### config.mk
export PLATFORM = asap7
export DESIGN_NAME = matmul_sched
export DESIGN_NICKNAME = d
export VERILOG_FILES = /design/src/rtl/matmul_pkg.sv /design/src/rtl/matmul_sched.sv
export SDC_FILE = /design/constraint.sdc
export NUM_CORES = 1
export LEC_CHECK = 0
export BUFFER_PORTS_ARGS = -buffer_cell BUFx4_ASAP7_75t_R
export CAP_MARGIN = 25
export CORE_MARGIN = 2
export CORE_UTILIZATION = 35
export CORNER = TC
export CTS_CLUSTER_DIAMETER = 25
export DETAILED_ROUTE_END_ITERATION = 7
export PLACE_DENSITY = 0.81
export SLEW_MARGIN = 20
export SYNTH_ARGS = -nofsm -noshare
export SYNTH_HDL_FRONTEND = slang
export SYNTH_SLANG_ARGS = --single-unit
### constraint.sdc
# times in ps, capacitances in fF
create_clock -name clk -period 240 [get_ports clk]
set_input_delay 48 -clock clk [delete_from_list [all_inputs] [get_ports clk]]
set_output_delay 48 -clock clk [all_outputs]
set_load 10 [all_outputs]
### src/rtl/matmul_pkg.sv
// Shared definitions for the matmul operand/result scheduler: FSM encoding,
// pipeline offset and width helpers. Also imported by the array testbench.
package matmul_pkg;

  // Scheduler FSM encoding
  localparam logic [2:0] ST_IDLE      = 3'd0;
  localparam logic [2:0] ST_WAIT_RDY  = 3'd1;
  localparam logic [2:0] ST_FETCH     = 3'd2;
  localparam logic [2:0] ST_FEED_TAIL = 3'd3;
  localparam logic [2:0] ST_DRAIN     = 3'd4;
  localparam logic [2:0] ST_COLLECT   = 3'd5;

  // Cycles from the first operand beat entering the array to the first
  // result column leaving it (skew in, inner dimension, skew out, MAC depth).
  function automatic int sched_res_offset(input int m, input int n, input int l, input int w_up);
    return m + n + l + w_up - 1;
  endfunction

  // Width of the result column index, never narrower than one bit.
  function automatic int sched_cw(input int l);
    return (l > 1) ? $clog2(l) : 1;
  endfunction

  // Width of a counter that must be able to hold max_val.
  function automatic int sched_cnt_w(input int max_val);
    return (max_val > 1) ? $clog2(max_val + 1) : 1;
  endfunction

endpackage

### src/rtl/matmul_sched.sv
// Job scheduler for an output-stationary systolic matrix multiplier: reads
// the operand columns/rows from two 1-cycle-latency RAMs, streams them into
// the array as an unbroken valid burst, waits for the pipeline to drain and
// then collects the result columns (rightmost first).
module matmul_sched
  import matmul_pkg::*;
#(
  parameter int WIDTH_left = 8,
  parameter int WIDTH_up   = 8,
  parameter int WIDTH_out  = 8,
  parameter int Mritx_M    = 3,
  parameter int Mritx_N    = 3,
  parameter int Mritx_L    = 3,
  parameter int ADDR_W     = 8
) (
  input  logic                              clk,
  input  logic                              rst,
  input  logic                              start,
  output logic                              busy,
  output logic                              done,
  output logic                              a_rd_en,
  output logic [ADDR_W-1:0]                 a_rd_addr,
  input  logic [Mritx_M*WIDTH_left-1:0]     a_rd_data,
  output logic                              b_rd_en,
  output logic [ADDR_W-1:0]                 b_rd_addr,
  input  logic [Mritx_L*WIDTH_up-1:0]       b_rd_data,
  output logic                              arr_valid,
  output logic [Mritx_M*WIDTH_left-1:0]     arr_left,
  output logic [Mritx_L*WIDTH_up-1:0]       arr_up,
  input  logic                              arr_ready,
  input  logic [Mritx_M*WIDTH_out-1:0]      arr_product,
  output logic                              res_valid,
  output logic [Mritx_M*WIDTH_out-1:0]      res_data,
  output logic [sched_cw(Mritx_L)-1:0]      res_col
);

  localparam int RES_OFFSET = sched_res_offset(Mritx_M, Mritx_N, Mritx_L, WIDTH_up);
  localparam int CW         = sched_cw(Mritx_L);
  localparam int CNT_W      = sched_cnt_w(RES_OFFSET + Mritx_L);

  // The job counter is 0 on the first read cycle, so it equals the number of
  // cycles elapsed since the first read. The first operand beat is at count 1,
  // hence the last drain cycle is at count RES_OFFSET.
  localparam logic [CNT_W-1:0] FETCH_LAST = CNT_W'(Mritx_N - 1);
  localparam logic [CNT_W-1:0] DRAIN_LAST = CNT_W'(RES_OFFSET);
  localparam logic [CW-1:0]    COL_FIRST  = CW'(Mritx_L - 1);

  logic [2:0]       state_reg, state_next;
  logic [CNT_W-1:0] cnt_reg, cnt_next;
  logic [CW-1:0]    col_reg, col_next;
  logic             done_reg, done_next;
  logic             arr_valid_reg;
  genvar            gi;

  // Next-state and counter logic for the job sequence
  always_comb begin
    state_next = state_reg;
    cnt_next   = cnt_reg;
    col_next   = col_reg;
    done_next  = 1'b0;
    case (state_reg)
      ST_IDLE: begin
        cnt_next = '0;
        col_next = '0;
        if (start) state_next = ST_WAIT_RDY;
      end
      ST_WAIT_RDY: begin
        // Always spend at least one cycle here, even if ready arrived with start
        if (arr_ready) state_next = ST_FETCH;
      end
      ST_FETCH: begin
        cnt_next = cnt_reg + CNT_W'(1);
        if (cnt_reg == FETCH_LAST) state_next = ST_FEED_TAIL;
      end
      ST_FEED_TAIL: begin
        cnt_next   = cnt_reg + CNT_W'(1);
        state_next = ST_DRAIN;
      end
      ST_DRAIN: begin
        cnt_next = cnt_reg + CNT_W'(1);
        if (cnt_reg == DRAIN_LAST) begin
          state_next = ST_COLLECT;
          col_next   = COL_FIRST;
        end
      end
      ST_COLLECT: begin
        if (col_reg == '0) begin
          state_next = ST_IDLE;
          cnt_next   = '0;
          col_next   = '0;
          done_next  = 1'b1;
        end else begin
          cnt_next = cnt_reg + CNT_W'(1);
          col_next = col_reg - CW'(1);
        end
      end
      default: begin
        state_next = ST_IDLE;
        cnt_next   = '0;
        col_next   = '0;
      end
    endcase
  end

  // State, counters and the registered strobes; reset abandons any job
  always_ff @(posedge clk or posedge rst) begin
    if (rst) begin
      state_reg     <= ST_IDLE;
      cnt_reg       <= '0;
      col_reg       <= '0;
      done_reg      <= 1'b0;
      arr_valid_reg <= 1'b0;
    end else begin
      state_reg     <= state_next;
      cnt_reg       <= cnt_next;
      col_reg       <= col_next;
      done_reg      <= done_next;
      // Operand beat is valid the cycle the RAM returns the word read last cycle
      arr_valid_reg <= (state_reg == ST_FETCH);
    end
  end

  assign busy      = (state_reg != ST_IDLE);
  assign done      = done_reg;

  assign a_rd_en   = (state_reg == ST_FETCH);
  assign b_rd_en   = (state_reg == ST_FETCH);
  assign a_rd_addr = a_rd_en ? ADDR_W'(cnt_reg) : '0;
  assign b_rd_addr = b_rd_en ? ADDR_W'(cnt_reg) : '0;

  assign arr_valid = arr_valid_reg;
  assign res_valid = (state_reg == ST_COLLECT);
  assign res_col   = res_valid ? col_reg : '0;

  // The RAM output register holds the operand word; lanes are forced to zero
  // outside the valid burst so the array never shifts in stale data.
  for (gi = 0; gi < Mritx_M; gi++) begin : g_left
    assign arr_left[gi*WIDTH_left +: WIDTH_left] =
      arr_valid_reg ? a_rd_data[gi*WIDTH_left +: WIDTH_left] : '0;
  end

  for (gi = 0; gi < Mritx_L; gi++) begin : g_up
    assign arr_up[gi*WIDTH_up +: WIDTH_up] =
      arr_valid_reg ? b_rd_data[gi*WIDTH_up +: WIDTH_up] : '0;
  end

  for (gi = 0; gi < Mritx_M; gi++) begin : g_res
    assign res_data[gi*WIDTH_out +: WIDTH_out] =
      res_valid ? arr_product[gi*WIDTH_out +: WIDTH_out] : '0;
  end

endmodule

==> impl_metrics.yaml, run 1 <==
synth:
  ys_types: 32
  synth_area_sq_um: 21.5
  ys_ff_latch: 12
  synth_top_area_share_pct: 31.4
  synth_warnings: 1
  netlist_instances: 191
  yosysTopAreaCell: "AND2x2"
  syn_avg_cell_area_sq_um: 0.112
  ys_seq_area_share_pct: 21.2
  synthTopCellsByArea: "AND2x2 31%, DFFASRHQNx1 21%, BUFx2 6.4%"
clocking:
  postCtsSetupBuffers: 8
  numClockSinks: 12
  cts-root-buf: "BUFx2"
  numCtsBuffers: 3
  clock_path_buffers: 2
  ctsHoldBuffers: 0
  ctsResizeCount: 335
  htree_num_levels: 1
placed_design:
  dp_slack_ps: -12.9
  place_congestion: 0.565
  place_area_sq_um: 41.6
  port_buffers: 165
  post-dp-hpwl_microns: 850
floorplan:
  die_y_microns: 11.8
  row_count: 28
  start_util_pct: 36.5
  pin_count: 172
  fp.dieW_microns: 11.8
status:
  haltStage: "4_1_cts"
  status: "stopped before the end"
  first-error: "[ERROR DPL-0038] Utilization greater than 100%, impossible to legalize"
==> metrics by stage <==
stage	std cells	utilization (%)	setup TNS (ps)
detailed placement	419	70.7	-369
floorplan	207	-	-604
global placement	419	70.7	-284
==> synth_stat cells, drive strengths merged <==
cell type,count
AO31,4
OA211,5
AO22,1
NAND2,4
XNOR2,2
DFFASRHQN,12
OR2,3
OAI22,1
OR3,4
AND4,1
BUF,27
AND2,77
AO21,3
OAI21,2
OA21,4
OR4,2
OR5,1
AND3,9
XOR2,1
OA31,1
OA22,1
INV,16
TIELO,1
NOR2,8
TIEHI,1
==> kinds of logic after synthesis <==
kind of cell,Yosys count,synth area share [%]
other,2,0.407
xor gates and xnor gates,3,2.24
buffers and inverters,43,16.5
DFF,12,21.2
and+or+nand+nor,109,45.4
AOI/OAI and AO/OA,22,14.3
==> run 2: changes to the inputs <==
CORE_UTILIZATION = 25   (was 35)
CTS_CLUSTER_DIAMETER = not set   (was 25)
PLACE_DENSITY = not set   (was 0.81)
PLACE_DENSITY_LB_ADDON = 0.15   (was not set)
clock period = 310 ps   (was 240 ps; I/O delays follow)
==> run 2 against run 1 <==
  * The run now ends clean
  * Area after synthesis unchanged
  * Synthesized cell count unchanged
==> impl_metrics.yaml, run 2 <==
status:
  status: "completed"
final_layout:
  largest_reg_flops: 5
  diodes: 0
  layout_common_cells: "139 x BUFx4, 77 x AND2x2, 27 x BUFx4f"
  fin_nets: 436
  fin_area_sq_um: 40.2
  multi_input_area_sq_um: 13.6
  num-fill-cells: 458
  postLayoutCoreUtil_pct: 49.1
  syn_to_final_growth_pct: 87.0
  layout-drive-gt1-share_pct: 81.0
  mostFrequentLayoutCell: "BUFx4"
  seqCellArea_sq_um: 4.55
synth:
  synth_top_area_share_pct: 31.4
  ys_types: 32
  synth_area_sq_um: 21.5
  synth_most_common_cell: "AND2x2"
  ys_ff_latch: 12
  synthTopCellsByArea: "AND2x2 31%, DFFASRHQNx1 21%, BUFx2 6.4%"
  netlist_instances: 191
  synth_common_cells: "77 x AND2x2, 19 x BUFx2, 14 x INVx1"
  synth_warnings: 1
  yosysTopAreaCell: "AND2x2"
  syn_avg_cell_area_sq_um: 0.112
  synth_ff_type: "DFFASRHQNx1"
  async_flop_share_pct: 100
  ys_seq_area_share_pct: 21.2
timing:
  slew-limit-headroom_pct: 68.1
  slew_viol_final: 0
  rsz0062_at_grt: "false"
  hold_viol: 0
  fin_crit_ps: 301
  finalSetupViolCount: 0
  clock_skew_ps: 2.30
  period_share_pct: 97.0
  fmax_mhz: 3330
  worst_pin_slew_ps: 102
  finalSetupTns_ps: 0
drt:
  route.detailed.drc: 0
  final_antenna_net_count: 0
  wl_m4_microns: 136
  wl_microns: 883
  drt_iter0_drc: 30
  wl_m3_microns: 330
  wl_per_cell_microns: 2.08
  wl_m2_microns: 314
  drt-pass1-iter-count: 2
  vias_per_cell: 5.18
  num_vias: 2196
placed_design:
  place_congestion: 0.531
  post-dp-hpwl_microns: 800
  port_buffers: 165
  place_area_sq_um: 39.1
clocking:
  insertion_delay_ps: 40
  ctsHoldBuffers: 0
  numClockSinks: 12
  numCtsBuffers: 3
  cts_tree: "built"
  clock_path_buffers: 2
  htree_num_levels: 1
  path_clk_slew_ps: 21
  cts-root-buf: "BUFx2"
critical_path:
  crit_path_start_kind: "flop"
  cp_max_fo: 6
  critPathKind: "reg2out"
  slowest_delay_ps: 68
  crit_start: "state_reg[2]"
  cp.arrival_ps: 239
  crit_path_top_delay_cell: "DFFASRHQNx1"
  worstPathCellList: "INVx3, OR3x1, BUFx4f, NOR2x2, BUFx4"
  end_kind: "output port"
  r2r-start: "state_reg[1]"
  critical_path_required_ps: 248
floorplan:
  pin_count: 172
  fp.dieW_microns: 13.3
  core_area_sq_um: 81.8
  die_y_microns: 13.3
  start_util_pct: 26.3
  row_count: 33
  dieArea_sq_um: 176
power_and_ir_drop:
  vdd_ir_drop_max_mv: 4.00
  leakage_nw: 49.0
  power_density_nw_per_um2: 17000
global_route:
  grt_remaining_overflow: 0
  grt_max_degree: 50
  grt_pass1_wl_microns: 1290
  gr-usage-all-layers_pct: 5.78
  grt_pass1_vias: 2051
min_path:
  min-delay-path-class: "in2async"
flow_run:
  drv_cap: 0
[run 2: cell counts after synthesis]
No cell type changed its count.
[run 2: worst paths after layout]
check	end	slack, ps	cells past startpoint
max in group asynchronous	cnt_reg[1]	238	2
worst min-delay path	done	49	2
worst max register to register	cnt_reg[3]	66	5
min in group clk	state_reg[0]	64	5
worst max-delay path	b_rd_addr[1]	9	5
worst min register to register	done	73	1
[run 2: where the power goes]
group	switching [mW]	leakage (nW)	internal, mW
registers	0.0181	1.82	0.0536
logic	0.354	47.0	0.235
clock network	0.0142	0.205	0.0100
[run 2: worst max-delay path: cells and delay by family, from the launching register on]
kind                   cells  cell delay (ps)
and+or+nand+nor            2               47
buffers and inverters      3               81
DFF                        1               68
[run 2: repair_timing]
action | 4_1_cts | 5_1_grt
setup buffers | 3 | 0
pin swaps | 0 | 0
endpoints found under the setup margin | 37 | 34
gates resized for setup | 7 | 27
cloned | 1 | 0
[run 2: area by class of cell]
class,instances,share of cell area (%)
multi-input combinational,134,33.9
tap,66,4.79
tie,18,1.96
clock buffer,3,0.544
timing repair buffer,175,45.6
sequential,12,11.3
inverter,16,1.96
[run 2: metrics by stage]
| stage | hold WS, ps | instances | power (mW) | setup WS (ps) |
|---|---|---|---|---|
| finish | 48.7 | 424 | 0.684 | 9.29 |
| global route | 51.1 | 424 | 0.707 | 0.0222 |
| CTS | 50.2 | 424 | 0.687 | 3.87 |
| detailed placement | 73.8 | 417 | 0.655 | 27.7 |
| global placement | 74.2 | 417 | 0.656 | 29.9 |
| floorplan | 65.6 | 207 | 0.543 | 6.71 |
[run 2: kinds of logic (layout without fill, tap and decap cells)]
family | Yosys count | after routing | synth area share, %
buffers and inverters | 43 | 194 | 16.5
AND/OR/NAND/NOR | 109 | 109 | 45.4
XOR/XNOR | 3 | 3 | 2.24
other | 2 | 18 | 0.407
flip-flops | 12 | 12 | 21.2
AO/OA/AOI/OAI | 22 | 22 | 14.3
[run 2: per-layer routing]
layer / global-route usage (%) / part of all wire, %
M7: 0 / 0
M6: 0 / 0
M5: 4.01 / 12
M4: 3.88 / 15
M3: 9.50 / 37
M2: 11.4 / 36
No activity file was read; power rests on OpenSTA's default activity.
==> run 3: changes to the inputs <==
PLACE_DENSITY_LB_ADDON = not set   (was 0.15)
==> run 3 against run 2 <==
  * Routed wire length rose by 6.2%
  * Highest routed layer unchanged
  * Register-to-register slack improved by 4 ps
  * Count of clock-buffer cells in the layout rose by 1
  * Non-clock buffer count rose by 3
  * Global-route usage rose by 0.29 points
  * Hold slack got worse by 3.8 ps
  * Critical path type unchanged
  * Design area rose by 3.2%
==> impl_metrics.yaml, run 3 (synthesis results as in run 2) <==
status:
  status: "completed"
floorplan:
  core_area_sq_um: 81.8
  pin_count: 172
  dieArea_sq_um: 176
  fp.dieW_microns: 13.3
  row_count: 33
  start_util_pct: 26.3
  die_y_microns: 13.3
placed_design:
  post-dp-hpwl_microns: 839
  dp_slack_ps: 26.3
  place_area_sq_um: 39.1
  place_congestion: 0.549
  port_buffers: 165
global_route:
  gr-usage-m2_pct: 12.8
  grtUsagem3_pct: 9.21
  grt_use_m4_pct: 4.14
  grt_remaining_overflow: 0
  grt_pass1_wl_microns: 1350
  grt_pass1_vias: 2095
  gr-max-usage-layer: "M2"
  grt_max_degree: 40
  gr-usage-all-layers_pct: 6.07
drt:
  num_vias: 2278
  final_antenna_net_count: 0
  wl_microns: 938
  drt-pass1-iter-count: 2
  wl_per_cell_microns: 2.19
  drt_iter0_drc: 30
  route.detailed.drc: 0
  vias_per_cell: 5.32
clocking:
  cts_tree: "built"
  cts-root-buf: "BUFx2"
  insertion_delay_ps: 42
  htree_num_levels: 1
  path_clk_slew_ps: 26
  ctsHoldBuffers: 0
  clock_path_buffers: 2
  numClockSinks: 12
  numCtsBuffers: 3
final_layout:
  layout_common_cells: "137 x BUFx4, 77 x AND2x2, 30 x BUFx6f"
  num-fill-cells: 436
  fin_area_sq_um: 41.4
  syn_to_final_growth_pct: 92.9
  largest_reg_flops: 5
  mostFrequentLayoutCell: "BUFx4"
  diodes: 0
  fin_nets: 439
  layout-drive-gt1-share_pct: 81.5
critical_path:
  path_delay_family: "buffers and inverters"
  slowest_delay_ps: 70
  crit_path_start_kind: "flop"
  path_buf_inv: 3
  worstPathCellList: "INVx3, OR3x1, BUFx4f, NOR2x2, BUFx4"
  cp_max_fo: 6
  r2r_cells: 5
  r2r-start: "state_reg[1]"
  crit_path_top_delay_cell: "DFFASRHQNx1"
  r2r_end: "cnt_reg[3]"
  critical_path_required_ps: 248
  cp.arrival_ps: 242
  reg2reg_slack_ps: 70
  end_kind: "output port"
  critPathKind: "reg2out"
timing:
  worst_pin_slew_ps: 102
  fin_crit_ps: 304
  slew-limit-headroom_pct: 68.3
  rsz0062_at_grt: "true"
  hold_viol: 0
  period_share_pct: 98.0
  slew_viol_final: 0
  timing.hold.ws_ps: 44.8
  layout_setup_ws_ps: 6.15
  fmax_mhz: 3290
  finalSetupViolCount: 0
  clock_skew_ps: 3.88
flow_run:
  drv_cap: 0
power_and_ir_drop:
  power_density_nw_per_um2: 17200
  leakage_nw: 53.2
  power_mw: 0.713
  vdd_ir_drop_max_mv: 4.57
min_path:
  min-delay-path-class: "in2async"
==> run 3: cell types whose count changed in the layout (fill, tap and decap cells not counted), sizes merged <==
| cell | change |
|---|---|
| BUF | +4 |
==> run 3: worst register-to-register path: cells and delay by family (launching register included) <==
| family | cells | stage delay, ps |
|---|---|---|
| AO/OA/AOI/OAI | 2 | 66 |
| buffers and inverters | 2 | 55 |
| flip-flops | 1 | 75 |
| AND/OR/NAND/NOR | 1 | 27 |
==> run 3: how the worst max path moves through the flow <==
stage                 start  slack [ps]  cells past startpoint            to
3_3_place_gp   state_reg[2]          29                      5    res_col[0]
5_1_grt        state_reg[2]          -3                      5  b_rd_addr[4]
3_5_place_dp   state_reg[2]          26                      5   res_data[8]
6_report       state_reg[2]           6                      5  a_rd_addr[0]
4_1_cts           arr_valid         0.7                      4   arr_left[2]
2_1_floorplan  state_reg[1]           7                      5  b_rd_addr[2]
==> run 3: report_power, final <==
group / switching (mW) / internal (mW) / total (mW)
sequential: 0.0194 / 0.0535 / 0.0729
clock: 0.0163 / 0.0207 / 0.0369
combinational: 0.357 / 0.246 / 0.603
==> run 3: per-stage QoR <==
| step | util (%) | TNS, ps | cells |
|---|---|---|---|
| floorplan | - | 0 | 207 |
| global placement | 47.9 | 0 | 418 |
| detailed placement | 47.9 | 0 | 418 |
| CTS | 49.5 | 0 | 427 |
| global route | 50.7 | -21.3 | 428 |
| finish | 50.7 | 0 | 428 |
==> run 3: final cells by class <==
cell class	instances	area, sq um	share of cell area [%]
tap	66	1.92	4.64
clock buffer	4	0.394	0.950
inverter	16	0.802	1.94
sequential	12	4.55	11.0
multi-input combinational	134	13.6	32.8
timing repair buffer	178	19.4	46.8
tie	18	0.787	1.90
==> run 3: what timing repair did <==
item,4_1_cts,5_1_grt
gates cloned,1,0
resized for setup,33,31
endpoints found under the setup margin,39,76
setup buffers,4,1
==> run 3: metal layers <==
layer / vias up / wire [microns]
M1: 908 / -
M2: 1075 / 351
M3: 214 / 341
M4: 81 / 146
M5: 0 / 98
M6: 0 / 0
M7: - / 0
